<file path="src/rtl/pio_stream_bridge_pkg.sv">
// Shared types and helpers for the PIO-to-stream bridge.
package pio_stream_pkg;

    // Widest word the packer supports, in beats.
    localparam int MAX_LANES = 4;

    // Frame sequencing states.
    typedef enum logic [1:0] {
        IDLE  = 2'd0,
        ARMED = 2'd1,
        DRAIN = 2'd2,
        DONE  = 2'd3
    } state_t;

    // Ceiling log2; clog2(1) = 0.
    function automatic int clog2(input int value);
        int result;
        result = 0;
        for (int i = 0; i < 31; i++) begin
            if ((1 << i) < value) begin
                result = i + 1;
            end
        end
        return result;
    endfunction

endpackage

</file>
<file path="src/rtl/pio_stream_bridge_if.sv">
// Valid/ready word stream carrying packed PIO beats plus an end-of-frame flag.
interface pio_stream_bridge_if #(
    parameter int W = 8
);
    logic [W-1:0] m_data;
    logic         m_valid;
    logic         m_ready;
    logic         m_last;

    modport master (
        output m_data,
        output m_valid,
        output m_last,
        input  m_ready
    );

    modport slave (
        input  m_data,
        input  m_valid,
        input  m_last,
        output m_ready
    );
endinterface

</file>
<file path="src/rtl/pio_stream_bridge_sync_fifo.sv">
// Show-ahead synchronous FIFO: the head entry is visible on rdata whenever
// the FIFO is non-empty, so a word pushed in one cycle is presented the next.
module sync_fifo
    import pio_stream_pkg::*;
#(
    parameter int WIDTH = 9,
    parameter int DEPTH = 16
) (
    input  logic                   clk,
    input  logic                   clear,
    input  logic                   push,
    input  logic                   pop,
    input  logic [WIDTH-1:0]       wdata,
    output logic [WIDTH-1:0]       rdata,
    output logic                   empty,
    output logic                   full,
    output logic [clog2(DEPTH):0]  level
);

    localparam int AW = clog2(DEPTH);
    localparam int LW = AW + 1;

    logic [WIDTH-1:0] mem [DEPTH];
    logic [AW-1:0]    wr_ptr_reg;
    logic [AW-1:0]    rd_ptr_reg;
    logic [LW-1:0]    level_reg;
    logic             pop_ok;
    logic             push_ok;

    assign empty   = (level_reg == '0);
    assign full    = (level_reg == LW'(DEPTH));
    assign level   = level_reg;
    assign rdata   = mem[rd_ptr_reg];

    // A pop on an empty FIFO is meaningless; a push into a full FIFO only
    // fits if a pop frees a slot in the same cycle.
    assign pop_ok  = pop & ~empty;
    assign push_ok = push & (~full | pop_ok);

    // Storage write; contents need no reset because level gates visibility.
    always_ff @(posedge clk) begin
        if (push_ok) begin
            mem[wr_ptr_reg] <= wdata;
        end
    end

    // Pointer and occupancy bookkeeping with synchronous clear.
    always_ff @(posedge clk) begin
        if (clear) begin
            wr_ptr_reg <= '0;
            rd_ptr_reg <= '0;
            level_reg  <= '0;
        end else begin
            if (push_ok) begin
                wr_ptr_reg <= wr_ptr_reg + AW'(1);
            end
            if (pop_ok) begin
                rd_ptr_reg <= rd_ptr_reg + AW'(1);
            end
            case ({push_ok, pop_ok})
                2'b10:   level_reg <= level_reg + LW'(1);
                2'b01:   level_reg <= level_reg - LW'(1);
                default: level_reg <= level_reg;
            endcase
        end
    end

endmodule

</file>
<file path="src/rtl/pio_stream_bridge.sv">
// Turns level-signalled PIO beats into framed, packed valid/ready words.
// Each rising edge of pio_write_en is one beat; LANES beats form a word,
// first beat in the LSBs. A rising edge of pio_start arms a frame of
// frame_len words; the last word carries m_last, and once the FIFO has
// drained the bridge pulses frame_done.
module pio_stream_bridge
    import pio_stream_pkg::*;
#(
    parameter int DATA_W     = 8,
    parameter int LANES      = 1,
    parameter int FIFO_DEPTH = 16,
    parameter int CNT_W      = 16
) (
    input  logic                        clk_clk,
    input  logic                        reset_reset,
    input  logic [DATA_W-1:0]           pio_data,
    input  logic                        pio_write_en,
    input  logic                        pio_start,
    input  logic                        pio_reset_cnt,
    input  logic [CNT_W-1:0]            frame_len,
    pio_stream_bridge_if.master         m,
    output logic [clog2(FIFO_DEPTH):0]  fifo_level,
    output logic                        overflow,
    output logic                        busy,
    output logic                        frame_done,
    output logic [CNT_W-1:0]            word_cnt
);

    localparam int WORD_W = DATA_W * LANES;
    localparam int LANE_W = clog2(MAX_LANES);

    state_t            state_reg;
    state_t            state_next;
    logic              we_q;
    logic              st_q;
    logic [CNT_W-1:0]  len_reg;
    logic [CNT_W-1:0]  len_next;
    logic [CNT_W-1:0]  word_cnt_reg;
    logic [CNT_W-1:0]  word_cnt_next;
    logic [LANE_W-1:0] lane_reg;
    logic [LANE_W-1:0] lane_next;
    logic [WORD_W-1:0] pack_reg;
    logic [WORD_W-1:0] pack_next;
    logic              overflow_reg;
    logic              overflow_next;

    logic              wr_edge;
    logic              st_edge;
    logic              fifo_clear;
    logic              push;
    logic              push_last;
    logic              pop;
    logic [WORD_W-1:0] beat_word;
    logic [WORD_W:0]   fifo_rdata;
    logic              fifo_empty;
    logic              fifo_full;

    assign wr_edge    = pio_write_en & ~we_q;
    assign st_edge    = pio_start & ~st_q;
    assign fifo_clear = reset_reset | pio_reset_cnt;
    assign pop        = ~fifo_empty & m.m_ready;

    // The current beat is merged into its lane combinationally so that the
    // completing beat can be pushed in the same clock it arrives.
    genvar gi;
    generate
        for (gi = 0; gi < LANES; gi++) begin : g_lane
            assign beat_word[gi*DATA_W +: DATA_W] =
                (lane_reg == LANE_W'(gi)) ? pio_data : pack_reg[gi*DATA_W +: DATA_W];
        end
    endgenerate

    // Frame sequencing, packing and overflow detection.
    always_comb begin
        state_next    = state_reg;
        len_next      = len_reg;
        word_cnt_next = word_cnt_reg;
        lane_next     = lane_reg;
        pack_next     = pack_reg;
        overflow_next = overflow_reg;
        push          = 1'b0;
        push_last     = 1'b0;

        if (pio_reset_cnt) begin
            // Flush wins over any edge seen in the same cycle.
            state_next    = IDLE;
            word_cnt_next = '0;
            lane_next     = '0;
            pack_next     = '0;
            overflow_next = 1'b0;
        end else begin
            case (state_reg)
                IDLE: begin
                    if (st_edge && (frame_len != '0)) begin
                        len_next      = frame_len;
                        word_cnt_next = '0;
                        lane_next     = '0;
                        state_next    = ARMED;
                    end
                end
                ARMED: begin
                    if (wr_edge) begin
                        pack_next = beat_word;
                        if (lane_reg == LANE_W'(LANES - 1)) begin
                            push          = 1'b1;
                            word_cnt_next = word_cnt_reg + CNT_W'(1);
                            lane_next     = '0;
                            if (word_cnt_reg == len_reg - CNT_W'(1)) begin
                                push_last  = 1'b1;
                                state_next = DRAIN;
                            end
                        end else begin
                            lane_next = lane_reg + LANE_W'(1);
                        end
                    end
                end
                DRAIN: begin
                    // An empty FIFO cannot have a pop in flight.
                    if (fifo_empty) begin
                        state_next = DONE;
                    end
                end
                default: begin
                    state_next = IDLE;
                end
            endcase

            // A word counts toward the frame even when it has nowhere to go.
            if (push && fifo_full && !pop) begin
                overflow_next = 1'b1;
            end
        end
    end

    // State and edge-history registers.
    always_ff @(posedge clk_clk) begin
        if (reset_reset) begin
            state_reg    <= IDLE;
            we_q         <= 1'b0;
            st_q         <= 1'b0;
            len_reg      <= '0;
            word_cnt_reg <= '0;
            lane_reg     <= '0;
            pack_reg     <= '0;
            overflow_reg <= 1'b0;
        end else begin
            state_reg    <= state_next;
            we_q         <= pio_write_en;
            st_q         <= pio_start;
            len_reg      <= len_next;
            word_cnt_reg <= word_cnt_next;
            lane_reg     <= lane_next;
            pack_reg     <= pack_next;
            overflow_reg <= overflow_next;
        end
    end

    sync_fifo #(
        .WIDTH (WORD_W + 1),
        .DEPTH (FIFO_DEPTH)
    ) u_fifo (
        .clk   (clk_clk),
        .clear (fifo_clear),
        .push  (push),
        .pop   (pop),
        .wdata ({push_last, beat_word}),
        .rdata (fifo_rdata),
        .empty (fifo_empty),
        .full  (fifo_full),
        .level (fifo_level)
    );

    // Empty-FIFO data is forced to zero so stale storage never shows.
    assign m.m_valid  = ~fifo_empty;
    assign m.m_data   = fifo_empty ? '0 : fifo_rdata[WORD_W-1:0];
    assign m.m_last   = ~fifo_empty & fifo_rdata[WORD_W];

    assign overflow   = overflow_reg;
    assign busy       = (state_reg == ARMED) | (state_reg == DRAIN);
    assign frame_done = (state_reg == DONE);
    assign word_cnt   = word_cnt_reg;

endmodule
</file>
<file path="src/flat_wrapper.sv">
// flat-port wrapper written by rule: the top's interface ports become plain ports
module pio_stream_bridge_flat import pio_stream_pkg::*;
#(
    parameter int DATA_W     = 8,
    parameter int LANES      = 1,
    parameter int FIFO_DEPTH = 16,
    parameter int CNT_W      = 16
)
  (clk_clk, reset_reset, pio_data, pio_write_en, pio_start, pio_reset_cnt, frame_len, fifo_level, overflow, busy, frame_done, word_cnt, m_m_data, m_m_valid, m_m_last, m_m_ready);
  pio_stream_bridge_if m_i ();
  input  logic clk_clk;
  input  logic reset_reset;
  input  logic [DATA_W-1:0] pio_data;
  input  logic pio_write_en;
  input  logic pio_start;
  input  logic pio_reset_cnt;
  input  logic [CNT_W-1:0] frame_len;
  output logic [clog2(FIFO_DEPTH):0] fifo_level;
  output logic overflow;
  output logic busy;
  output logic frame_done;
  output logic [CNT_W-1:0] word_cnt;
  output wire logic [$bits(m_i.m_data)-1:0] m_m_data;
  output wire logic [$bits(m_i.m_valid)-1:0] m_m_valid;
  output wire logic [$bits(m_i.m_last)-1:0] m_m_last;
  input wire logic [$bits(m_i.m_ready)-1:0] m_m_ready;
  assign m_m_data = m_i.m_data;
  assign m_m_valid = m_i.m_valid;
  assign m_m_last = m_i.m_last;
  assign m_i.m_ready = m_m_ready;
  pio_stream_bridge #(.DATA_W(DATA_W), .LANES(LANES), .FIFO_DEPTH(FIFO_DEPTH), .CNT_W(CNT_W)) u_core (.clk_clk(clk_clk), .reset_reset(reset_reset), .pio_data(pio_data), .pio_write_en(pio_write_en), .pio_start(pio_start), .pio_reset_cnt(pio_reset_cnt), .frame_len(frame_len), .m(m_i), .fifo_level(fifo_level), .overflow(overflow), .busy(busy), .frame_done(frame_done), .word_cnt(word_cnt));
endmodule
</file>
<file path="config.mk">
export PLATFORM = asap7
export DESIGN_NAME = pio_stream_bridge_flat
export DESIGN_NICKNAME = d
export VERILOG_FILES = /design/src/rtl/pio_stream_bridge_pkg.sv /design/src/rtl/pio_stream_bridge_if.sv /design/src/rtl/pio_stream_bridge_sync_fifo.sv /design/src/rtl/pio_stream_bridge.sv /design/src/flat_wrapper.sv
export SDC_FILE = /design/constraint.sdc
export NUM_CORES = 1
export LEC_CHECK = 0
export BUFFER_PORTS_ARGS = -buffer_cell BUFx3_ASAP7_75t_R
export CAP_MARGIN = 20
export CELL_PAD_IN_SITES_DETAIL_PLACEMENT = 1
export CELL_PAD_IN_SITES_GLOBAL_PLACEMENT = 1
export CORE_MARGIN = 1
export CORE_UTILIZATION = 44
export CORNER = BC
export DETAILED_ROUTE_END_ITERATION = 8
export PLACE_DENSITY_LB_ADDON = 0.1
export RECOVER_POWER = 100
export SETUP_SLACK_MARGIN = 10.0
export SLEW_MARGIN = 5
export SYNTH_ARGS = -nofsm -noshare
export SYNTH_HDL_FRONTEND = slang
export SYNTH_HIERARCHICAL = 1
export SYNTH_MINIMUM_KEEP_SIZE = 0
export SYNTH_SLANG_ARGS = --single-unit
</file>
<file path="constraint.sdc">
# times in ps, capacitances in fF
create_clock -name clk_clk -period 397 [get_ports clk_clk]
set_input_delay 19.85 -clock clk_clk [delete_from_list [all_inputs] [get_ports clk_clk]]
set_output_delay 19.85 -clock clk_clk [all_outputs]
set_load 1 [all_outputs]
</file>
<file path="asap7_excerpts/config.mk">
# Excerpt of asap7/config.mk
# A value set with ?= is a default, which the design's own settings replace.
export DONT_USE_CELLS          = *x1p*_ASAP7* *xp*_ASAP7*
export DONT_USE_CELLS          += SDF* ICG*
export PLACE_DENSITY ?= 0.60
export MIN_ROUTING_LAYER       ?= M2
export MIN_CLK_ROUTING_LAYER   ?= M4
export MAX_ROUTING_LAYER       ?= M7
</file>
<file path="asap7_excerpts/tech.lef">
# Excerpt of asap7/lef/asap7_tech_1x_201209.lef
LAYER M1
  TYPE ROUTING ;
  DIRECTION VERTICAL ;
  PITCH 0.036 ;
  WIDTH 0.018 ;
END M1
LAYER M2
  TYPE ROUTING ;
  DIRECTION HORIZONTAL ;
  WIDTH 0.018 ;
  PITCH 0.045 0.036 ;
END M2
LAYER M3
  TYPE ROUTING ;
  DIRECTION VERTICAL ;
  PITCH 0.036 ;
  WIDTH 0.018 ;
END M3
LAYER M4
  TYPE ROUTING ;
  DIRECTION HORIZONTAL ;
  PITCH 0.048 ;
  WIDTH 0.024 ;
END M4
LAYER M5
  TYPE ROUTING ;
  DIRECTION VERTICAL ;
  PITCH 0.048 ;
  WIDTH 0.024 ;
END M5
LAYER M6
  TYPE ROUTING ;
  DIRECTION HORIZONTAL ;
  PITCH 0.064 ;
  WIDTH 0.032 ;
END M6
LAYER M7
  TYPE ROUTING ;
  DIRECTION VERTICAL ;
  PITCH 0.064 ;
  WIDTH 0.032 ;
  TYPE ROUTING ;
  DIRECTION VERTICAL ;
END M7
# Excerpt of asap7/lef/asap7sc7p5t_28_R_1x_220121a.lef
SITE asap7sc7p5t
  CLASS CORE ;
  SIZE 0.054 BY 0.270 ;
END asap7sc7p5t
</file>
<file path="asap7_excerpts/setRC.tcl">
# Excerpt of asap7/setRC.tcl
# kohm/um and fF/um, for estimates until the routed wires are extracted.
set_layer_rc -layer M2 -resistance 4.62311E-02 -capacitance 1.84542E-01
set_layer_rc -layer M3 -resistance 3.63251E-02 -capacitance 1.53955E-01
set_layer_rc -layer M4 -resistance 2.03083E-02 -capacitance 1.89434E-01
set_layer_rc -layer M5 -resistance 1.93005E-02 -capacitance 1.71593E-01
set_layer_rc -layer M6 -resistance 1.18619E-02 -capacitance 1.76146E-01
set_layer_rc -layer M7 -resistance 1.25311E-02 -capacitance 1.47030E-01
set_wire_rc -signal -resistance 3.23151E-02 -capacitance 1.73323E-01
set_wire_rc -clock -resistance 5.13971E-02 -capacitance 1.44549E-01
</file>
<file path="asap7_excerpts/cells.lib">
/* Parts of the Liberty data used for synthesis and timing (excerpt, values as in the source).
   Cells: for some kinds of gate, the type with the most total area after synthesis (run 1). Some
   cells of the worst setup path after layout (run 1) are included. Delay tables are given for some
   arcs of that path, cut to the rows and columns near its slews and loads. Of an arc's conditions,
   only those that set its delay on the path are kept. All files have the units and conditions of
   the first. Other cells, attributes and tables are omitted. */
/* asap7/lib/NLDM/asap7sc7p5t_INVBUF_RVT_FF_nldm_220122.lib.gz */
library (asap7sc7p5t_INVBUF_RVT_FF_nldm_211120) {
  delay_model : table_lookup;
  capacitive_load_unit (1,ff);
  leakage_power_unit : "1pW";
  time_unit : "1ps";
  voltage_unit : "1V";
  nom_temperature : 0;
  nom_voltage : 0.77;
  operating_conditions (PVT_0P77V_0C) {
    process : 1;
    temperature : 0;
    voltage : 0.77;
  }
  lu_table_template (delay_template_7x7_x1) {
    variable_1 : input_net_transition;
    variable_2 : total_output_net_capacitance;
  }
  cell (INVx1_ASAP7_75t_R) {
    area : 0.04374;
    pin (Y) {
      direction : output;
      function : "!A";
      max_capacitance : 46.08;
      timing () {
        related_pin : "A";
        timing_sense : negative_unate;
        timing_type : combinational;
        cell_fall (delay_template_7x7_x1) {
          index_1 ("20, 40");
          index_2 ("0.72, 1.44, 2.88, 5.76, 11.52");
          values ( \
            "7.4414, 10.1602, 14.3589, 21.2492, 34.4354", \
            "9.35102, 13.0167, 18.6943, 27.2499, 40.9069" \
          );
        }
      }
    }
    pin (A) {
      direction : input;
      capacitance : 0.683716;
      rise_capacitance : 0.683678;
      fall_capacitance : 0.683716;
    }
  }
}
/* asap7/lib/NLDM/asap7sc7p5t_OA_RVT_FF_nldm_211120.lib.gz */
library (asap7sc7p5t_OA_RVT_FF_nldm_211120) {
  lu_table_template (delay_template_7x7_x1) {
    variable_1 : input_net_transition;
    variable_2 : total_output_net_capacitance;
  }
  cell (OA211x2_ASAP7_75t_R) {
    area : 0.11664;
    leakage_power () {
      value : 109.87;
    }
    pin (Y) {
      direction : output;
      function : "(A1 * B * C) + (A2 * B * C)";
      max_capacitance : 92.16;
      timing () {
        related_pin : "C";
        timing_sense : positive_unate;
        timing_type : combinational;
        when : "(A1 * A2 * B)";
        cell_fall (delay_template_7x7_x1) {
          index_1 ("5, 10, 20");
          index_2 ("1.44, 2.88");
          values ( \
            "27.1437, 30.0481", \
            "28.6706, 31.5883", \
            "31.9513, 34.8739" \
          );
        }
      }
    }
    pin (A1) {
      direction : input;
      capacitance : 0.541166;
      rise_capacitance : 0.536639;
      fall_capacitance : 0.541166;
    }
    pin (A2) {
      direction : input;
      capacitance : 0.570419;
      rise_capacitance : 0.570067;
      fall_capacitance : 0.570419;
    }
    pin (B) {
      direction : input;
      capacitance : 0.437017;
      rise_capacitance : 0.437017;
      fall_capacitance : 0.430291;
    }
    pin (C) {
      direction : input;
      capacitance : 0.447261;
      rise_capacitance : 0.447261;
      fall_capacitance : 0.439142;
    }
  }
}
/* asap7/lib/NLDM/asap7sc7p5t_SIMPLE_RVT_FF_nldm_211120.lib.gz */
library (asap7sc7p5t_SIMPLE_RVT_FF_nldm_250407) {
  lu_table_template (delay_template_7x7) {
    variable_1 : input_net_transition;
    variable_2 : total_output_net_capacitance;
  }
  cell (AND3x1_ASAP7_75t_R) {
    area : 0.08748;
    pin (Y) {
      direction : output;
      function : "(A * B * C)";
      max_capacitance : 46.08;
      timing () {
        related_pin : "B";
        timing_sense : positive_unate;
        timing_type : combinational;
        cell_fall (delay_template_7x7) {
          index_1 ("5, 10");
          index_2 ("0.72, 1.44");
          values ( \
            "10.8454, 12.7687", \
            "12.4947, 14.4225" \
          );
        }
      }
    }
    pin (A) {
      direction : input;
      capacitance : 0.653322;
      rise_capacitance : 0.652422;
      fall_capacitance : 0.653322;
    }
    pin (B) {
      direction : input;
      capacitance : 0.612447;
      rise_capacitance : 0.612447;
      fall_capacitance : 0.601276;
    }
    pin (C) {
      direction : input;
      capacitance : 0.645417;
      rise_capacitance : 0.645417;
      fall_capacitance : 0.633478;
    }
  }
  cell (NAND2x1_ASAP7_75t_R) {
    area : 0.08748;
    cell_leakage_power : 73.0228;
    leakage_power () {
      value : 73.0228;
    }
    pin (Y) {
      direction : output;
      function : "(!A) + (!B)";
      max_capacitance : 46.08;
    }
    pin (A) {
      direction : input;
      capacitance : 1.07898;
      rise_capacitance : 1.07898;
      fall_capacitance : 1.04531;
    }
    pin (B) {
      direction : input;
      capacitance : 1.08055;
      rise_capacitance : 1.07894;
      fall_capacitance : 1.08055;
    }
  }
  cell (NOR2x1_ASAP7_75t_R) {
    area : 0.08748;
    pin (Y) {
      direction : output;
      function : "(!A * !B)";
      max_capacitance : 46.08;
      timing () {
        related_pin : "B";
        timing_sense : negative_unate;
        timing_type : combinational;
        cell_rise (delay_template_7x7) {
          index_1 ("10, 20, 40");
          index_2 ("2.88, 5.76, 11.52");
          values ( \
            "13.2457, 20.7021, 35.4657", \
            "16.3684, 23.8618, 38.6546", \
            "20.9371, 30.0901, 45.1159" \
          );
        }
      }
    }
    pin (A) {
      direction : input;
      capacitance : 1.08944;
      rise_capacitance : 1.05275;
      fall_capacitance : 1.08944;
    }
    pin (B) {
      direction : input;
      capacitance : 1.10419;
      rise_capacitance : 1.10419;
      fall_capacitance : 1.10223;
    }
  }
}
/* asap7/lib/NLDM/asap7sc7p5t_SEQ_RVT_FF_nldm_220123.lib */
library (asap7sc7p5t_SEQ_RVT_FF_nldm_220123) {
  lu_table_template (delay_template_7x7) {
    variable_1 : input_net_transition;
    variable_2 : total_output_net_capacitance;
  }
  cell (DFFHQNx1_ASAP7_75t_R) {
    area : 0.2916;
    leakage_power () {
      value : 150.698;
    }
    pin (QN) {
      direction : output;
      function : "IQN";
      max_capacitance : 46.08;
      timing () {
        related_pin : "CLK";
        timing_sense : non_unate;
        timing_type : rising_edge;
        cell_fall (delay_template_7x7) {
          index_1 ("10, 20");
          index_2 ("0.72, 1.44");
          values ( \
            "33.746, 37.3171", \
            "36.461, 40.0331" \
          );
        }
      }
    }
    pin (CLK) {
      direction : input;
      capacitance : 0.52201;
      rise_capacitance : 0.517449;
      fall_capacitance : 0.52201;
    }
    pin (D) {
      direction : input;
      capacitance : 0.62135;
      rise_capacitance : 0.62135;
      fall_capacitance : 0.619256;
    }
    ff (IQN,IQNN) {
      clocked_on : "CLK";
      next_state : "!D";
    }
  }
}
</file>
After elaboration in Yosys (flattened, before gate mapping)
Memory sizes are Yosys's and may differ from the RTL's. A register that Yosys moved wholly into a read port is not among the register bits.
Index checks and enable logic that the tools add are counted.
- add/sub/neg operators: 7
- equal/unequal tests: 12
- mux-type cells: 31
- bitwise gates (word level): 14
- reduce and logical (&&, ||, !) cells: 16
- operators by type and width (kind ; count):
    $mux 16 ; 3
    $pmux 16 s2 ; 1
    $add 16x1->16 const B ; 1
    $eq 16x16->1 ; 1
    $mux 2 ; 8
    $mux 8 ; 2
    $reduce_bool 16->1 ; 1
    $sub 16x1->16 const B ; 1
    $mux 1 ; 12
    $ne 2x1->1 const B ; 5
    $pmux 5 s2 ; 1
    $add 4x1->4 const B ; 2
    $mux 4 ; 2
    $and 1x1->1 ; 6
    $eq 2x2->1 const B ; 3
    $pmux 2 s3 ; 1
    $reduce_and 3->1 ; 2
    $add 5x1->5 const B ; 1
    $eq 5x5->1 const B ; 1
    $logic_not 5->1 ; 1
    $not 1->1 ; 5
    $reduce_and 5->1 ; 1
    $sub 5x1->5 const B ; 1
    $eq 2x1->1 const B ; 2
    10 further kinds ; 16
- bits in registers: 60
- RAM bits: 144
- logic and storage cells: 92
- memories kept: 1
- memory list (name ; depth ; width ; read ports ; clocked after Yosys merged registers in ; wr ports ; line ; text):
    u_core.u_fifo.mem ; 16 ; 9 ; 1 ; 1 ; 1 ; pio_stream_bridge_sync_fifo.sv:23 ; logic [WIDTH-1:0] mem [DEPTH];

Longest topological paths before layout
Gate-level depths: netlist (run 1).
- word-level depth: 9
- mapped depth: 16
- mapped depth without buffers: 13

By module
Netlist (run 1), hierarchy kept.
- by module, submodules not included (module ; instances ; cells each ; area an instance (um^2) ; seq. area each (um^2)):
    sync_fifo ; 1 ; 887 ; 113.782 ; 46.948
    pio_stream_bridge ; 1 ; 342 ; 42.836 ; 13.705

Worst setup path after synthesis (run 1)
No wires, ideal clock.
- kind: reg-to-reg
- start point: register u_core.state_reg[0]
- end point: register u_core.u_fifo.level_reg[3] (netlist: u_core/u_fifo/level[3])
- library setup time: 15.3 ps
- arrival time: 318.3 ps
- data required time: 381.7 ps
- setup slack: 63.4 ps
- cell stages (with the launch flop): 17
- path buffers: 3
- path through: DFFHQNx1 > BUFx6f > INVx1 > AND2x2 > NAND3x2 > OR2x2 > BUFx2 > NOR2x1 > BUFx2 > NOR3x2 > FAx1 > INVx1 > FAx1 > INVx1 > OA211x2 > OAI21x1 > AND3x1
- longest elaborated chain between the ends: 7
- elaborated cells on any way between the ends: 9
- those cells by class: eq/ne (3); mux (4); bitwise (1); reduce/logical (1)
- ends and longest elaborated chain (item ; line ; text):
    start: declaration ; pio_stream_bridge.sv:32 ; state_t state_reg;
    start signal: assignment ; pio_stream_bridge.sv:147 ; state_reg <= state_next;
    $eq 2x1->1 * ; pio_stream_bridge.sv:92 ; case (state_reg)
    $mux 1 * ; pio_stream_bridge.sv:92 ;
    $mux 1 * (2 in a row) ; pio_stream_bridge.sv:84 ; if (pio_reset_cnt) begin
    named net u_core.push ; pio_stream_bridge.sv:50 ; logic push;
    $and 1x1->1 * ; pio_stream_bridge_sync_fifo.sv:38 ; assign push_ok = push & (~full | pop_ok);
    $eq 2x1->1 or $eq 2x2->1 (tied branches) ; pio_stream_bridge_sync_fifo.sv:60 ; case ({push_ok, pop_ok})
    $pmux 5 s2 or $reduce_bool 2->1 (tied branches) ; -- ;
    end signal: assignment ; pio_stream_bridge_sync_fifo.sv:61 ; 2'b10: level_reg <= level_reg + LW'(1);
    end signal: assignment ; pio_stream_bridge_sync_fifo.sv:62 ; 2'b01: level_reg <= level_reg - LW'(1);
    end signal: assignment ; pio_stream_bridge_sync_fifo.sv:63 ; default: level_reg <= level_reg;
    end: declaration ; pio_stream_bridge_sync_fifo.sv:26 ; logic [LW-1:0] level_reg;
The timed path passes the listed nets; every way through them passes the cells marked *. The select of a mux whose other input is x is not followed.
A chain may end at the register's enable or synchronous reset.

Worst setup path after layout (run 1)
Ends and elaborated chain as after synthesis.

The excerpt's cells in the synthesized netlist (run 1)
- instances and area (library cell ; count ; area (um^2)):
    DFFHQNx1 ; 208 ; 60.653
    NAND2x1 ; 173 ; 15.134
    OA211x2 ; 96 ; 11.197
    NOR2x1 ; 77 ; 6.736
    INVx1 ; 114 ; 4.986
    AND3x1 ; 45 ; 3.937
    other types (39) ; 516 ; 53.975
    total ; 1229 ; 156.618

Worst setup path after layout (run 1), arc by arc
Extracted parasitics: loads include the wires, and delays are computed at the effective capacitance, not at the whole load.
- kind: reg-to-reg
- clock arrival at the launching flip-flop: 72.3 ps
- arcs (library cell ; arc ; edge in and out ; wire delay to the input (ps) ; input slew (ps) ; fanout ; load capacitance (fF) ; cell delay (ps)):
    DFFHQNx1 ; CLK -> QN ; rise -> fall ; 0.0 ; 11.9 ; 2 ; 1.33 ; 37.3
    INVx1 ; A -> Y ; fall -> rise ; 0.0 ; 16.6 ; 4 ; 3.11 ; 15.4
    AND2x2 ; B -> Y ; rise -> rise ; 0.2 ; 22.2 ; 3 ; 3.74 ; 22.7
    NAND3x1 ; C -> Y ; rise -> fall ; 0.3 ; 15.7 ; 13 ; 11.53 ; 28.9
    OR2x2 ; B -> Y ; fall -> fall ; 1.1 ; 59.6 ; 10 ; 10.04 ; 40.0
    NOR2x1 ; B -> Y ; fall -> rise ; 0.8 ; 32.3 ; 8 ; 9.73 ; 37.3
    NOR3x2 ; B -> Y ; rise -> fall ; 1.6 ; 64.1 ; 5 ; 7.08 ; 30.0
    FAx1 ; CI -> CON ; fall -> rise ; 0.6 ; 35.2 ; 2 ; 1.48 ; 26.6
    INVx1 ; A -> Y ; rise -> fall ; 0.1 ; 36.7 ; 2 ; 3.02 ; 18.3
    FAx1 ; CI -> CON ; fall -> rise ; 0.2 ; 23.4 ; 2 ; 1.39 ; 22.6
    INVx1 ; A -> Y ; rise -> fall ; 0.1 ; 34.9 ; 1 ; 0.51 ; 7.9
    OA211x2 ; C -> Y ; fall -> fall ; 0.0 ; 9.7 ; 2 ; 2.06 ; 29.8
    OR3x1 ; C -> Y ; fall -> fall ; 0.1 ; 13.5 ; 1 ; 0.81 ; 21.5
    AND3x1 ; B -> Y ; fall -> fall ; 0.1 ; 9.0 ; 1 ; 0.66 ; 12.0
- arrival time: 427.8 ps
- data required time: 465.9 ps
- setup slack: 38.1 ps

==> run summary, run 1 <==
Syn Nets: 1,261
clock tree from TritonCTS: done
gate count after technology mapping: 1,229
Crit. End Element: flop
clk buf depth: 3
count of nets after finishing: 1,356
transition at the pin with the smallest max-transition slack: 128 ps
multi-input combinational cell area: 80.7 um2
overall fraction of global-route tracks in use: 9.32%
clock latency of the later-clocked register in the worst-skew pair: 73 ps
Cell Area, Synth: 157 um2
R2R Setup Slk: 38 ps
wire length of the first global-routing pass: 5.28 mm
pin count of the biggest net entering global routing: 46
CP required: 466 ps
postcts setup bufs: 0
clock skew after layout: 5.85 ps
R2R depth: 13
count of H-tree levels built during CTS: 1
RSZ-0062 raised after global routing: no
final slew viol count: 0
warnings from Yosys: 34
Crit path arrival time: 428 ps
final routed wire length divided by cell count: 2.29 um
Synth Flop Type: DFFHQNx1_ASAP7_75t_R
share of final-layout standard cells stronger than drive strength 1: 36.4%
ant diodes: 0
global-route congestion overflow total: 0
drt first pass iters: 4
post-synthesis cell type count: 45
floorplan row count: 69
static leakage: 116 nW
per-cell via count in the routed design: 7.22
portion of synthesized cell area occupied by the leading cell type: 38.7%
sequential share of the synthesized area: 38.7%
register cell area after layout: 60.7 um2
cell types with the highest counts after synthesis: DFFHQNx1_ASAP7_75t_R (208), NAND2x1_ASAP7_75t_R (173), AO21x1_ASAP7_75t_R (116), INVx1_ASAP7_75t_R (114), OA211x2_ASAP7_75t_R (96)
most repeated cell in the gate-level netlist after synthesis: DFFHQNx1_ASAP7_75t_R
vertical extent of the die: 20.9 um
tightest slew margin relative to the limit: 59.9%
hold slack final: 5.40 ps
leading post-synthesis cells by cell area: DFFHQNx1_ASAP7_75t_R (39%), NAND2x1_ASAP7_75t_R (9.7%), OA211x2_ASAP7_75t_R (7.1%)
Reg2Reg Capture Point: u_core/u_fifo/level[3]
io pins: 64
clock slew at the register clock pins of the worst setup and hold paths: 12 ps
number of setup violations in the final report: 0
gpl congestion: 0.549
die extent in x: 20.9 um
reg-to-reg critical path startpoint: u_core/state_reg[0]
FMAX: 2790 MHz
number of antenna-violating nets in the routed design: 0
crit path kind: reg2reg
CP max FO: 13
endpoint of the most critical setup path: u_core/u_fifo/level[3]
worst voltage drop across the vdd grid: 2280 uV
area leader, netlist: DFFHQNx1_ASAP7_75t_R
async set-reset flop share out of synthesis: 0%
Crit path top cell by count: INVx1_ASAP7_75t_R
Die ar.: 435 um2
result of the run: finished, final reports clean
setup tns final: 0 ps
clock buffers created by TritonCTS: 26
origin of the worst setup path: u_core/state_reg[0]
Worst Setup Start Kind: flop
endpoints failing hold: 0
average cell area after synthesis: 0.127 um2
clk sink count: 208
cell with the largest stage delay on the worst path: OR2x2_ASAP7_75t_R
worst path cell trace: INVx1, AND2x2, NAND3x1, OR2x2, NOR2x1, NOR3x2, FAx1, INVx1, FAx1, INVx1, OA211x2, OR3x1, AND3x1
synthesized flop and latch total: 208
HPWL Detailed: 2.18 mm
wire length after detailed routing: 3.39 mm
ratio of total power to cell area: 10,100 nW/um2
number of I/O port buffers: 63
share of the clock period used by the worst path after layout: 90.4%
starting utilization of the core area: 44.7%
Max-cap violations: 0
Residual DRC: 0
master cell of the clock root buffer: BUFx4_ASAP7_75t_R
worst hold-check path type: in2reg
core box area: 350 um2
overall via count from detail_route: 10,667
Largest stage delay, worst path: 40 ps
vias in the first global route: 10,172
layout-stage area growth over the synthesis result: 7.76%
count of fill cells added during filler insertion: 2,378
drt initial violations: 224
flip-flop count of the largest register, all copies and words added: 144
minimum period implied by the final worst setup slack: 359 ps
-- layer usage --
layer	GRT usage (%)	wire length, um
M5	1.45	64
M6	0	0
M2	23.1	1550
M7	0	0
M4	2.04	187
M3	18.7	1590
-- kinds of logic after synthesis --
kind of cell	after synthesis	synth area share, %
buffers and inverters	209	9.33
AOI/OAI and AO/OA	338	22.5
and+or+nand+nor	445	26.4
xor gates and xnor gates	27	2.78
adders and majority gates	2	0.261
DFF	208	38.7
-- placed cells by master (no fill, tap or decap), drive strengths merged --
cell type	synthesis	final
DFFHQN	208	208
BUF	94	205
NAND2	176	176
AO21	121	121
INV	115	115
OA211	96	96
OA21	85	85
NOR2	77	77
AND3	48	48
AND2	40	40
OR3	34	34
OAI21	22	22
AND4	19	19
XNOR2	19	19
OR4	17	17
OR2	16	16
XOR2	8	8
AND5	8	8
NOR3	5	5
OR5	4	4
AOI21	4	4
AOI211	4	4
AO32	2	2
AO211	2	2
FA	2	2
NAND3	1	1
OA22	1	1
AOI22	1	1
-- worst max-delay path, delay by kind of cell, from the launching register on --
kind / cells / cell delay, ps
fa+ha+maj: 2 / 49
buf+inv: 3 / 42
flops: 1 / 37
compound gates: 1 / 30
simple gates: 7 / 193
-- stage by stage --
stage	instances	instance area [um2]	utilization, %	worst slack, ps	power (mW)
6_report	1478	169	48.2	38.1	1.70
2_1_floorplan	1229	157	-	63.4	1.03
3_5_place_dp	1351	158	45.1	50.5	1.06
5_1_grt	1478	169	48.2	23.6	1.75
3_3_place_gp	1351	158	45.1	55.8	1.06
4_1_cts	1477	170	48.6	48.4	1.71
-- power breakdown --
| group | switching (mW) | internal [mW] | total [mW] |
|---|---|---|---|
| sequential | 0.0190 | 0.819 | 0.838 |
| combinational | 0.0866 | 0.122 | 0.208 |
| clock | 0.288 | 0.370 | 0.658 |
| total | 0.394 | 1.31 | 1.70 |
-- worst min-delay path by stage --
stage                  start                  to  cells past startpoint
2_1_floorplan      pio_start         u_core/st_q                      1
3_3_place_gp       pio_start         u_core/st_q                      2
3_5_place_dp       pio_start         u_core/st_q                      2
4_1_cts        frame_len[12]  u_core/len_reg[12]                      5
5_1_grt        frame_len[15]  u_core/len_reg[15]                      5
6_report        frame_len[3]   u_core/len_reg[3]                      5
-- timing repair --
action	4_1_cts	5_1_grt
hold buffers	82	1
resized for setup	0	0
endpoints found under the hold margin	35	1
-- final cells by class --
cell class,instances,area share [%]
timing repair buffer,161,7.27
tap,138,2.38
multi-input combinational,812,47.8
inverter,115,2.99
clock buffer,44,3.60
sequential,208,35.9
No activity file was read; power rests on OpenSTA's default activity.
==> inputs of run 2 (changes only) <==
--- a/config.mk
+++ b/config.mk
@@ -19,6 +19,4 @@
 export SLEW_MARGIN = 5
 export SYNTH_ARGS = -nofsm -noshare
 export SYNTH_HDL_FRONTEND = slang
-export SYNTH_HIERARCHICAL = 1
-export SYNTH_MINIMUM_KEEP_SIZE = 0
 export SYNTH_SLANG_ARGS = --single-unit
==> run 2 against run 1 <==
Via count up 4.7%. Clock-buffer cell count fell by 4. Sequential share of layout area down 0.82 points. Non-clock buffer count down 1. First-iteration DRC count is 21% lower. Clock power is essentially flat. Sequential power is 0.5% lower. Cell count up 1.7%. Sequential cell count did not move. Global-route usage is 0.67 points higher. Critical path type is now reg2out. Critical endpoint is now m_m_last. Largest cell class unchanged.
==> run summary, run 2 <==
count of fill cells added during filler insertion: 2,368 (was 2,378)
most common cell after layout, fill and taps aside: NAND2x1_ASAP7_75t_R (was DFFHQNx1_ASAP7_75t_R)
Reg2Reg Capture Point: u_core.u_fifo.mem[15][8] (was u_core/u_fifo/level[3])
setup tns final: 0 ps (unchanged)
number of setup violations in the final report: 0 (unchanged)
ratio of total power to cell area: 10,100 nW/um2 (about the same)
M3 track demand over resource in global routing: 20.5% (was 18.7%)
sequential share of the synthesized area: 38.2% (was 38.7%)
Max-cap violations: 0 (unchanged)
Sw Ratio: 24.3% (was 23.1%)
tightest slew margin relative to the limit: 41.0% (was 59.9%)
share of final-layout standard cells stronger than drive strength 1: 38.6% (was 36.4%)
Stages on worst setup path: 6 (was 13)
sequential power share: 47.7% (was 49.2%)
leading post-synthesis cells by cell area: DFFHQNx1_ASAP7_75t_R (38%), NAND2x1_ASAP7_75t_R (14%), OA21x2_ASAP7_75t_R (9.7%) (was DFFHQNx1_ASAP7_75t_R (39%), NAND2x1_ASAP7_75t_R (9.7%), OA211x2_ASAP7_75t_R (7.1%))
average cell area after synthesis: 0.126 um2 (was 0.127 um2)
flip-flop count of the largest register, all copies and words added: 144 (unchanged)
clock skew after layout: 5.76 ps (was 5.85 ps)
M2 Wirelength: 1.62 mm (was 1.55 mm)
most repeated cell in the gate-level netlist after synthesis: NAND2x1_ASAP7_75t_R (was DFFHQNx1_ASAP7_75t_R)
clk sink count: 208 (unchanged)
total net switching power: 425 uW (was 394 uW)
cell types with the highest counts after synthesis: NAND2x1_ASAP7_75t_R (253), DFFHQNx1_ASAP7_75t_R (208), OA21x2_ASAP7_75t_R (151), INVx1_ASAP7_75t_R (125), OA211x2_ASAP7_75t_R (105) (was DFFHQNx1_ASAP7_75t_R (208), NAND2x1_ASAP7_75t_R (173), AO21x1_ASAP7_75t_R (116), INVx1_ASAP7_75t_R (114), OA211x2_ASAP7_75t_R (96))
warnings from Yosys: 1 (was 34)
clock tree from TritonCTS: done (unchanged)
worst hold-check path type: in2reg (unchanged)
highest-count cells in the layout ignoring fill and taps: NAND2x1_ASAP7_75t_R (253), DFFHQNx1_ASAP7_75t_R (207), OA21x2_ASAP7_75t_R (151) (was DFFHQNx1_ASAP7_75t_R (207), NAND2x1_ASAP7_75t_R (174), BUFx2_ASAP7_75t_R (136))
final core utilization: 48.2% (about the same)
minimum period implied by the final worst setup slack: 343 ps (was 359 ps)
reg-to-reg critical path startpoint: u_core.state_reg[0] (was u_core/state_reg[0])
FMAX: 2910 MHz (was 2790 MHz)
master cell of the clock root buffer: BUFx4_ASAP7_75t_R (unchanged)
CP required: 377 ps (was 466 ps)
worst path cell trace: INVx1, OA211x2, OR3x1, OA211x2, OA21x2, BUFx2 (was INVx1, AND2x2, NAND3x1, OR2x2, NOR2x1, NOR3x2, FAx1, INVx1, FAx1, INVx1, OA211x2, OR3x1, AND3x1)
clock slew at the register clock pins of the worst setup and hold paths: 12 ps (about the same)
share of the clock period used by the worst path after layout: 86.4% (was 90.4%)
clock buffers created by TritonCTS: 26 (unchanged)
GRT busiest layer: M2 (unchanged)
area leader, netlist: DFFHQNx1_ASAP7_75t_R (unchanged)
buffers plus inverters on the worst setup path: 2 (was 3)
Top delay family on crit path: compound AO/OA/AOI/OAI gates (was simple AND/OR/NAND/NOR gates)
vias in the first global route: 10,474 (was 10,172)
synthesized flop and latch total: 208 (unchanged)
clk buf depth: 3 (unchanged)
R2R depth: 5 (was 13)
static leakage: 121 nW (was 116 nW)
count of nets after finishing: 1,382 (was 1,356)
count of H-tree levels built during CTS: 1 (unchanged)
HPWL Detailed: 2.33 mm (was 2.18 mm)
per-cell via count in the routed design: 7.43 (was 7.22)
Worst Setup Start Kind: flop (unchanged)
wire length after detailed routing: 3.64 mm (was 3.39 mm)
Crit. End Element: output port (was flop)
drt first pass iters: 4 (unchanged)
floorplan row count: 70 (was 69)
final slew viol count: 0 (unchanged)
gpl congestion: 0.550 (was 0.549)
vertical extent of the die: 21.0 um (was 20.9 um)
starting utilization of the core area: 44.3% (was 44.7%)
GR Layer Usage M2: 24.4% (was 23.1%)
core box area: 358 um2 (was 350 um2)
startpoint of the most critical hold path: pio_start (was frame_len[3])
number of antenna-violating nets in the routed design: 0 (unchanged)
gate count after technology mapping: 1,261 (was 1,229)
portion of synthesized cell area occupied by the leading cell type: 38.2% (was 38.7%)
Crit path arrival time: 323 ps (was 428 ps)
wire length of the first global-routing pass: 5.63 mm (was 5.28 mm)
RSZ-0062 raised after global routing: no (unchanged)
worst voltage drop across the vdd grid: 2610 uV (was 2280 uV)
routed length on M4: 189 um (was 187 um)
CP max FO: 36 (was 13)
number of I/O port buffers: 63 (unchanged)
io pins: 64 (unchanged)
transition at the pin with the smallest max-transition slack: 189 ps (was 128 ps)
result of the run: finished, final reports clean (unchanged)
clock latency of the later-clocked register in the worst-skew pair: 75 ps (was 73 ps)
Internal Power: 1.32 mW (was 1.31 mW)
async set-reset flop share out of synthesis: 0% (unchanged)
global-route congestion overflow total: 0 (unchanged)
layout-stage area growth over the synthesis result: 8.87% (was 7.76%)
overall via count from detail_route: 11,171 (was 10,667)
die extent in x: 21.0 um (was 20.9 um)
pin count of the biggest net entering global routing: 74 (was 46)
cell with the largest stage delay on the worst path: INVx1_ASAP7_75t_R (was OR2x2_ASAP7_75t_R)
Combinational Power Share: 14.5% (was 12.2%)
Syn Nets: 1,293 (was 1,261)
drt initial violations: 178 (was 224)
clock network fraction of design power: 37.7% (was 38.6%)
Largest stage delay, worst path: 62 ps (was 40 ps)
Crit path top cell by count: OA211x2_ASAP7_75t_R (was INVx1_ASAP7_75t_R)
Synth Flop Type: DFFHQNx1_ASAP7_75t_R (unchanged)
R2R Setup Slk: 85 ps (was 38 ps)
Residual DRC: 0 (unchanged)
overall fraction of global-route tracks in use: 9.99% (was 9.32%)
Die ar.: 441 um2 (was 435 um2)
ant diodes: 0 (unchanged)
Cell Area, Synth: 159 um2 (was 157 um2)
endpoint of the most critical setup path: m_m_last (was u_core/u_fifo/level[3])
DR WL M3: 1.77 mm (was 1.59 mm)
crit path kind: reg2out (was reg2reg)
endpoints failing hold: 0 (unchanged)
post-synthesis cell type count: 38 (was 45)
final routed wire length divided by cell count: 2.42 um (was 2.29 um)
M4 Resource Use GR: 1.76% (was 2.04%)
-- run 2: changes by cell type in the layout (fill, tap and decap cells not counted), moves of 11 or more --
cell | previous run | this run
AO21x1_ASAP7_75t_R | 116 | 15
NAND2x1_ASAP7_75t_R | 174 | 253
NOR2x1_ASAP7_75t_R | 77 | 10
OA21x2_ASAP7_75t_R | 85 | 151
OR3x1_ASAP7_75t_R | 33 | 80
AND2x2_ASAP7_75t_R | 39 | 16
INVx1_ASAP7_75t_R | 114 | 126
OR4x1_ASAP7_75t_R | 13 | 25
OAI22x1_ASAP7_75t_R | 0 | 11
-- run 2: timing repair --
action,4_1_cts,5_1_grt
setup buffers,0,0
gates resized for setup,0,0
setup endpoints to repair,0,0
hold endpoints to repair,57,1
hold buffers,88,1
-- run 2: per-layer routing --
metal,share of wire [%],vias up
M1,-,4431
M2,44,6294
M3,49,385
M4,5.2,61
M5,1.9,0
M6,0,0
M7,0,-
-- run 2: final cells by class --
| type | count | area (um2) | share of cell area (%) |
|---|---|---|---|
| tap | 140 | 4.08 | 2.36 |
| clock inverter | 1 | 0.321 | 0.186 |
| inverter | 127 | 5.60 | 3.24 |
| multi-input combinational | 827 | 83.8 | 48.5 |
| timing repair buffer | 160 | 12.4 | 7.18 |
| clock buffer | 40 | 5.89 | 3.41 |
| sequential | 208 | 60.7 | 35.1 |
-- run 2: through the flow --
step / instances / hold WS (ps) / cell area, um2 / power (mW) / setup slack (ps)
floorplan: 1261 / 22.8 / 159 / 1.06 / 129
global route: 1503 / 2.14 / 173 / 1.79 / 30.8
CTS: 1501 / 1.71 / 173 / 1.76 / 43.2
finish: 1503 / 7.67 / 173 / 1.75 / 53.9
global placement: 1372 / 35.5 / 160 / 1.10 / 100
detailed placement: 1372 / 35.7 / 160 / 1.10 / 99.5
-- run 2: worst min-delay path, delay by kind of cell --
kind	cells	cell delay (ps)
buffers and inverters	5	60
and+or+nand+nor	1	13
-- run 2: worst min path at each step --
stage / end / slack (ps) / cells after the start
after floorplan: u_core.st_q / 23 / 1
after global placement: u_core.u_fifo.mem[2][8] / 35 / 1
after detailed placement: u_core.u_fifo.mem[6][8] / 36 / 1
after CTS: u_core.u_fifo.mem[7][6] / 2 / 3
after global routing: u_core.st_q / 2 / 6
final: u_core.st_q / 8 / 6
-- run 2: cell families after synthesis --
kind of cell | count (synthesis) | share of synthesized area (%)
AO/OA/AOI/OAI | 318 | 22.2
XOR/XNOR | 31 | 3.16
adder cells (fa/ha/maj) | 2 | 0.257
buffers and inverters | 226 | 8.93
flip-flops | 208 | 38.2
AND/OR/NAND/NOR | 476 | 27.2
-- run 2: power by group through the flow --
stage	Combinational, mW	Sequential (mW)	Clock [mW]
after CTS	0.256	0.835	0.668
after floorplan	0.201	0.856	0
after global placement	0.236	0.860	0
final	0.254	0.834	0.660
after detailed placement	0.237	0.860	0
after global routing	0.265	0.835	0.694
==> inputs of run 3 (changes only) <==
--- a/config.mk
+++ b/config.mk
@@ -5,6 +5,7 @@
 export SDC_FILE = /design/constraint.sdc
 export NUM_CORES = 1
 export LEC_CHECK = 0
+export ABC_AREA = 1
 export BUFFER_PORTS_ARGS = -buffer_cell BUFx3_ASAP7_75t_R
 export CAP_MARGIN = 20
 export CELL_PAD_IN_SITES_DETAIL_PLACEMENT = 1
==> run 3 against run 2 <==
Cell area increased by 0.38%. Core utilization is 1.2 points higher. Maximum frequency decreased by 3.7%. Clock skew up 0.26 ps. Worst hold slack lost 1.6 ps. Highest routed layer unchanged. Sequential cell count stayed put. Synthesized area down 1.1%.
==> run summary, run 3 <==
quantity of gates resized following cts: 0 (unchanged)
clock slew at the register clock pins of the worst setup and hold paths: 13 ps (was 12 ps)
GRT busiest layer: M2 (unchanged)
worst voltage drop across the vdd grid: 2900 uV (was 2610 uV)
sequential share of the synthesized area: 38.6% (was 38.2%)
vertical extent of the die: 20.9 um (was 21.0 um)
number of setup violations in the final report: 0 (unchanged)
cell with the largest stage delay on the worst path: DFFHQNx1_ASAP7_75t_R (was INVx1_ASAP7_75t_R)
portion of synthesized cell area occupied by the leading cell type: 38.6% (was 38.2%)
Crit path arrival time: 423 ps (was 323 ps)
gpl congestion: 0.548 (was 0.550)
warnings from Yosys: 1 (unchanged)
average cell area after synthesis: 0.128 um2 (was 0.126 um2)
vias in the first global route: 10,624 (was 10,474)
async set-reset flop share out of synthesis: 0% (unchanged)
Largest stage delay, worst path: 51 ps (was 62 ps)
endpoints failing hold: 0 (unchanged)
die extent in x: 20.9 um (was 21.0 um)
layout-stage area growth over the synthesis result: 10.4% (was 8.87%)
result of the run: finished, final reports clean (unchanged)
floorplan row count: 69 (was 70)
ant diodes: 0 (unchanged)
core box area: 351 um2 (was 358 um2)
Synth Flop Type: DFFHQNx1_ASAP7_75t_R (unchanged)
worst path cell trace: INVx1, NOR2x2, AND2x2, AND3x1, NAND2x1, NAND2x1, INVx1, FAx1, INVx1, FAx1, XNOR2x2, OAI21x1, AND3x1 (was INVx1, OA211x2, OR3x1, OA211x2, OA21x2, BUFx2)
Cell Area, Synth: 157 um2 (was 159 um2)
pin count of the biggest net entering global routing: 72 (was 74)
instance count after placement with tap cells included: 1,370 (was 1,372)
synthesized flop and latch total: 208 (unchanged)
share of the clock period used by the worst path after layout: 89.8% (was 86.4%)
M3 track demand over resource in global routing: 21.6% (was 20.5%)
most repeated cell in the gate-level netlist after synthesis: AO21x1_ASAP7_75t_R (was NAND2x1_ASAP7_75t_R)
GR Layer Usage M2: 24.3% (was 24.4%)
ratio of total power to cell area: 10,500 nW/um2 (was 10,100 nW/um2)
M4 Resource Use GR: 1.93% (was 1.76%)
RSZ-0062 raised after global routing: no (unchanged)
Top delay family on crit path: simple AND/OR/NAND/NOR gates (was compound AO/OA/AOI/OAI gates)
Die ar.: 436 um2 (was 441 um2)
minimum period implied by the final worst setup slack: 356 ps (was 343 ps)
post-synthesis cell type count: 34 (was 38)
Crit. End Element: flop (was output port)
Crit path top cell by count: INVx1_ASAP7_75t_R (was OA211x2_ASAP7_75t_R)
count of nets after finishing: 1,377 (was 1,382)
share of final-layout standard cells stronger than drive strength 1: 29.4% (was 38.6%)
clock skew after layout: 6.02 ps (was 5.76 ps)
overall fraction of global-route tracks in use: 10.3% (was 9.99%)
final routed wire length divided by cell count: 2.47 um (was 2.42 um)
area leader, netlist: DFFHQNx1_ASAP7_75t_R (unchanged)
HPWL Detailed: 2.53 mm (was 2.33 mm)
count of H-tree levels built during CTS: 1 (unchanged)
tightest slew margin relative to the limit: 38.3% (was 41.0%)
drt first pass iters: 4 (unchanged)
Max-cap violations: 0 (unchanged)
Worst Setup Start Kind: flop (unchanged)
drt initial violations: 183 (was 178)
cell types with the highest counts after synthesis: AO21x1_ASAP7_75t_R (270), DFFHQNx1_ASAP7_75t_R (208), AOI21x1_ASAP7_75t_R (131), AND2x2_ASAP7_75t_R (111), INVx1_ASAP7_75t_R (79) (was NAND2x1_ASAP7_75t_R (253), DFFHQNx1_ASAP7_75t_R (208), OA21x2_ASAP7_75t_R (151), INVx1_ASAP7_75t_R (125), OA211x2_ASAP7_75t_R (105))
clk buf depth: 3 (unchanged)
gate count after technology mapping: 1,223 (was 1,261)
number of non-filler instances in the completed layout: 1,497 (was 1,503)
worst hold-check path type: in2reg (unchanged)
static leakage: 118 nW (was 121 nW)
leading post-synthesis cells by cell area: DFFHQNx1_ASAP7_75t_R (39%), AO21x1_ASAP7_75t_R (15%), AOI21x1_ASAP7_75t_R (9.7%) (was DFFHQNx1_ASAP7_75t_R (38%), NAND2x1_ASAP7_75t_R (14%), OA21x2_ASAP7_75t_R (9.7%))
wire length of the first global-routing pass: 5.71 mm (was 5.63 mm)
global-route congestion overflow total: 0 (unchanged)
transition at the pin with the smallest max-transition slack: 198 ps (was 189 ps)
overall via count from detail_route: 10,970 (was 11,171)
Syn Nets: 1,255 (was 1,293)
final slew viol count: 0 (unchanged)
setup tns final: 0 ps (unchanged)
clock latency of the later-clocked register in the worst-skew pair: 75 ps (about the same)
count of fill cells added during filler insertion: 2,338 (was 2,368)
crit path kind: reg2reg (was reg2out)
quantity of hold-fixing buffers added after cts: 85 (was 88)
most common cell after layout, fill and taps aside: AO21x1_ASAP7_75t_R (was NAND2x1_ASAP7_75t_R)
flip-flop count of the largest register, all copies and words added: 144 (unchanged)
clk sink count: 208 (unchanged)
clock buffers created by TritonCTS: 26 (unchanged)
CP max FO: 13 (was 36)
CP required: 463 ps (was 377 ps)
per-cell via count in the routed design: 7.33 (was 7.43)
buffers plus inverters on the worst setup path: 3 (was 2)
starting utilization of the core area: 44.7% (was 44.3%)
io pins: 64 (unchanged)
wire length after detailed routing: 3.69 mm (was 3.64 mm)
FMAX: 2810 MHz (was 2910 MHz)
number of I/O port buffers: 63 (unchanged)
number of antenna-violating nets in the routed design: 0 (unchanged)
master cell of the clock root buffer: BUFx4_ASAP7_75t_R (unchanged)
postcts setup bufs: 0 (unchanged)
Residual DRC: 0 (unchanged)
highest-count cells in the layout ignoring fill and taps: AO21x1_ASAP7_75t_R (270), DFFHQNx1_ASAP7_75t_R (208), AOI21x1_ASAP7_75t_R (131), BUFx2_ASAP7_75t_R (131), AND2x2_ASAP7_75t_R (112) (was NAND2x1_ASAP7_75t_R (253), DFFHQNx1_ASAP7_75t_R (207), OA21x2_ASAP7_75t_R (151))
clock tree from TritonCTS: done (unchanged)
-- run 3: worst register-to-register path, stage delays in order, from the launching register on --
cell and delay, ps:
DFFHQNx1_ASAP7_75t_R 51, INVx1_ASAP7_75t_R 19, NOR2x2_ASAP7_75t_R 15, AND2x2_ASAP7_75t_R 37, AND3x1_ASAP7_75t_R 32, NAND2x1_ASAP7_75t_R 21, NAND2x1_ASAP7_75t_R 24, INVx1_ASAP7_75t_R 24
FAx1_ASAP7_75t_R 27, INVx1_ASAP7_75t_R 17, FAx1_ASAP7_75t_R 21, XNOR2x2_ASAP7_75t_R 32, OAI21x1_ASAP7_75t_R 10, AND3x1_ASAP7_75t_R 19
-- run 3: final cells by class --
class / count / area (um2) / share of cell area, %
clock buffer: 42 / 6.24 / 3.60
inverter: 90 / 4.02 / 2.32
multi-input combinational: 854 / 85.8 / 49.5
sequential: 208 / 60.7 / 35.0
tap: 138 / 4.02 / 2.32
timing repair buffer: 165 / 12.7 / 7.33
-- run 3: stage by stage --
stage	util [%]	hold slack, ps	area (um2)	worst slack, ps	power [mW]
CTS	49.8	0.206	175	54.7	1.84
global placement	46.3	33.6	162	75.8	1.15
global route	49.4	0.0107	173	25.2	1.87
floorplan	-	22.0	157	105	1.11
finish	49.4	6.10	173	40.6	1.82
detailed placement	46.3	33.8	162	69.7	1.15
-- run 3: final timing paths --
check	slack, ps	startpoint	to	cells after the start
worst min-delay path	6	pio_data[7]	u_core.u_fifo.mem[15][7]	5
worst min register to register	36	u_core.u_fifo.mem[7][1]	u_core.u_fifo.mem[7][1]	1
worst max-delay path	41	u_core.state_reg[1]	u_core.u_fifo.level[3]	13
worst max register to register	41	u_core.state_reg[1]	u_core.u_fifo.level[3]	13
-- run 3: power by group --
group          switching (mW)  total (mW)  internal (mW)
sequential             0.0173       0.840          0.823
combinational           0.161       0.304          0.142
clock                   0.291       0.680          0.389
-- run 3: kinds of logic (layout without fill, tap and decap cells) --
| kind of cell | after synthesis | after routing | share of synthesized area, % |
|---|---|---|---|
| simple gates | 316 | 316 | 19.6 |
| xor+xnor | 24 | 24 | 2.46 |
| flops | 208 | 208 | 38.6 |
| buf+inv | 161 | 297 | 6.22 |
| fa+ha+maj | 2 | 2 | 0.260 |
| compound gates | 512 | 512 | 32.8 |
-- run 3: metal layers --
layer / vias up / wire, um / part of all wire (%)
M1: 4361 / - / -
M2: 6183 / 1550 / 42
M3: 366 / 1850 / 50
M4: 60 / 226 / 6.1
M5: 0 / 70 / 1.9
M6: 0 / 0 / 0
M7: - / 0 / 0
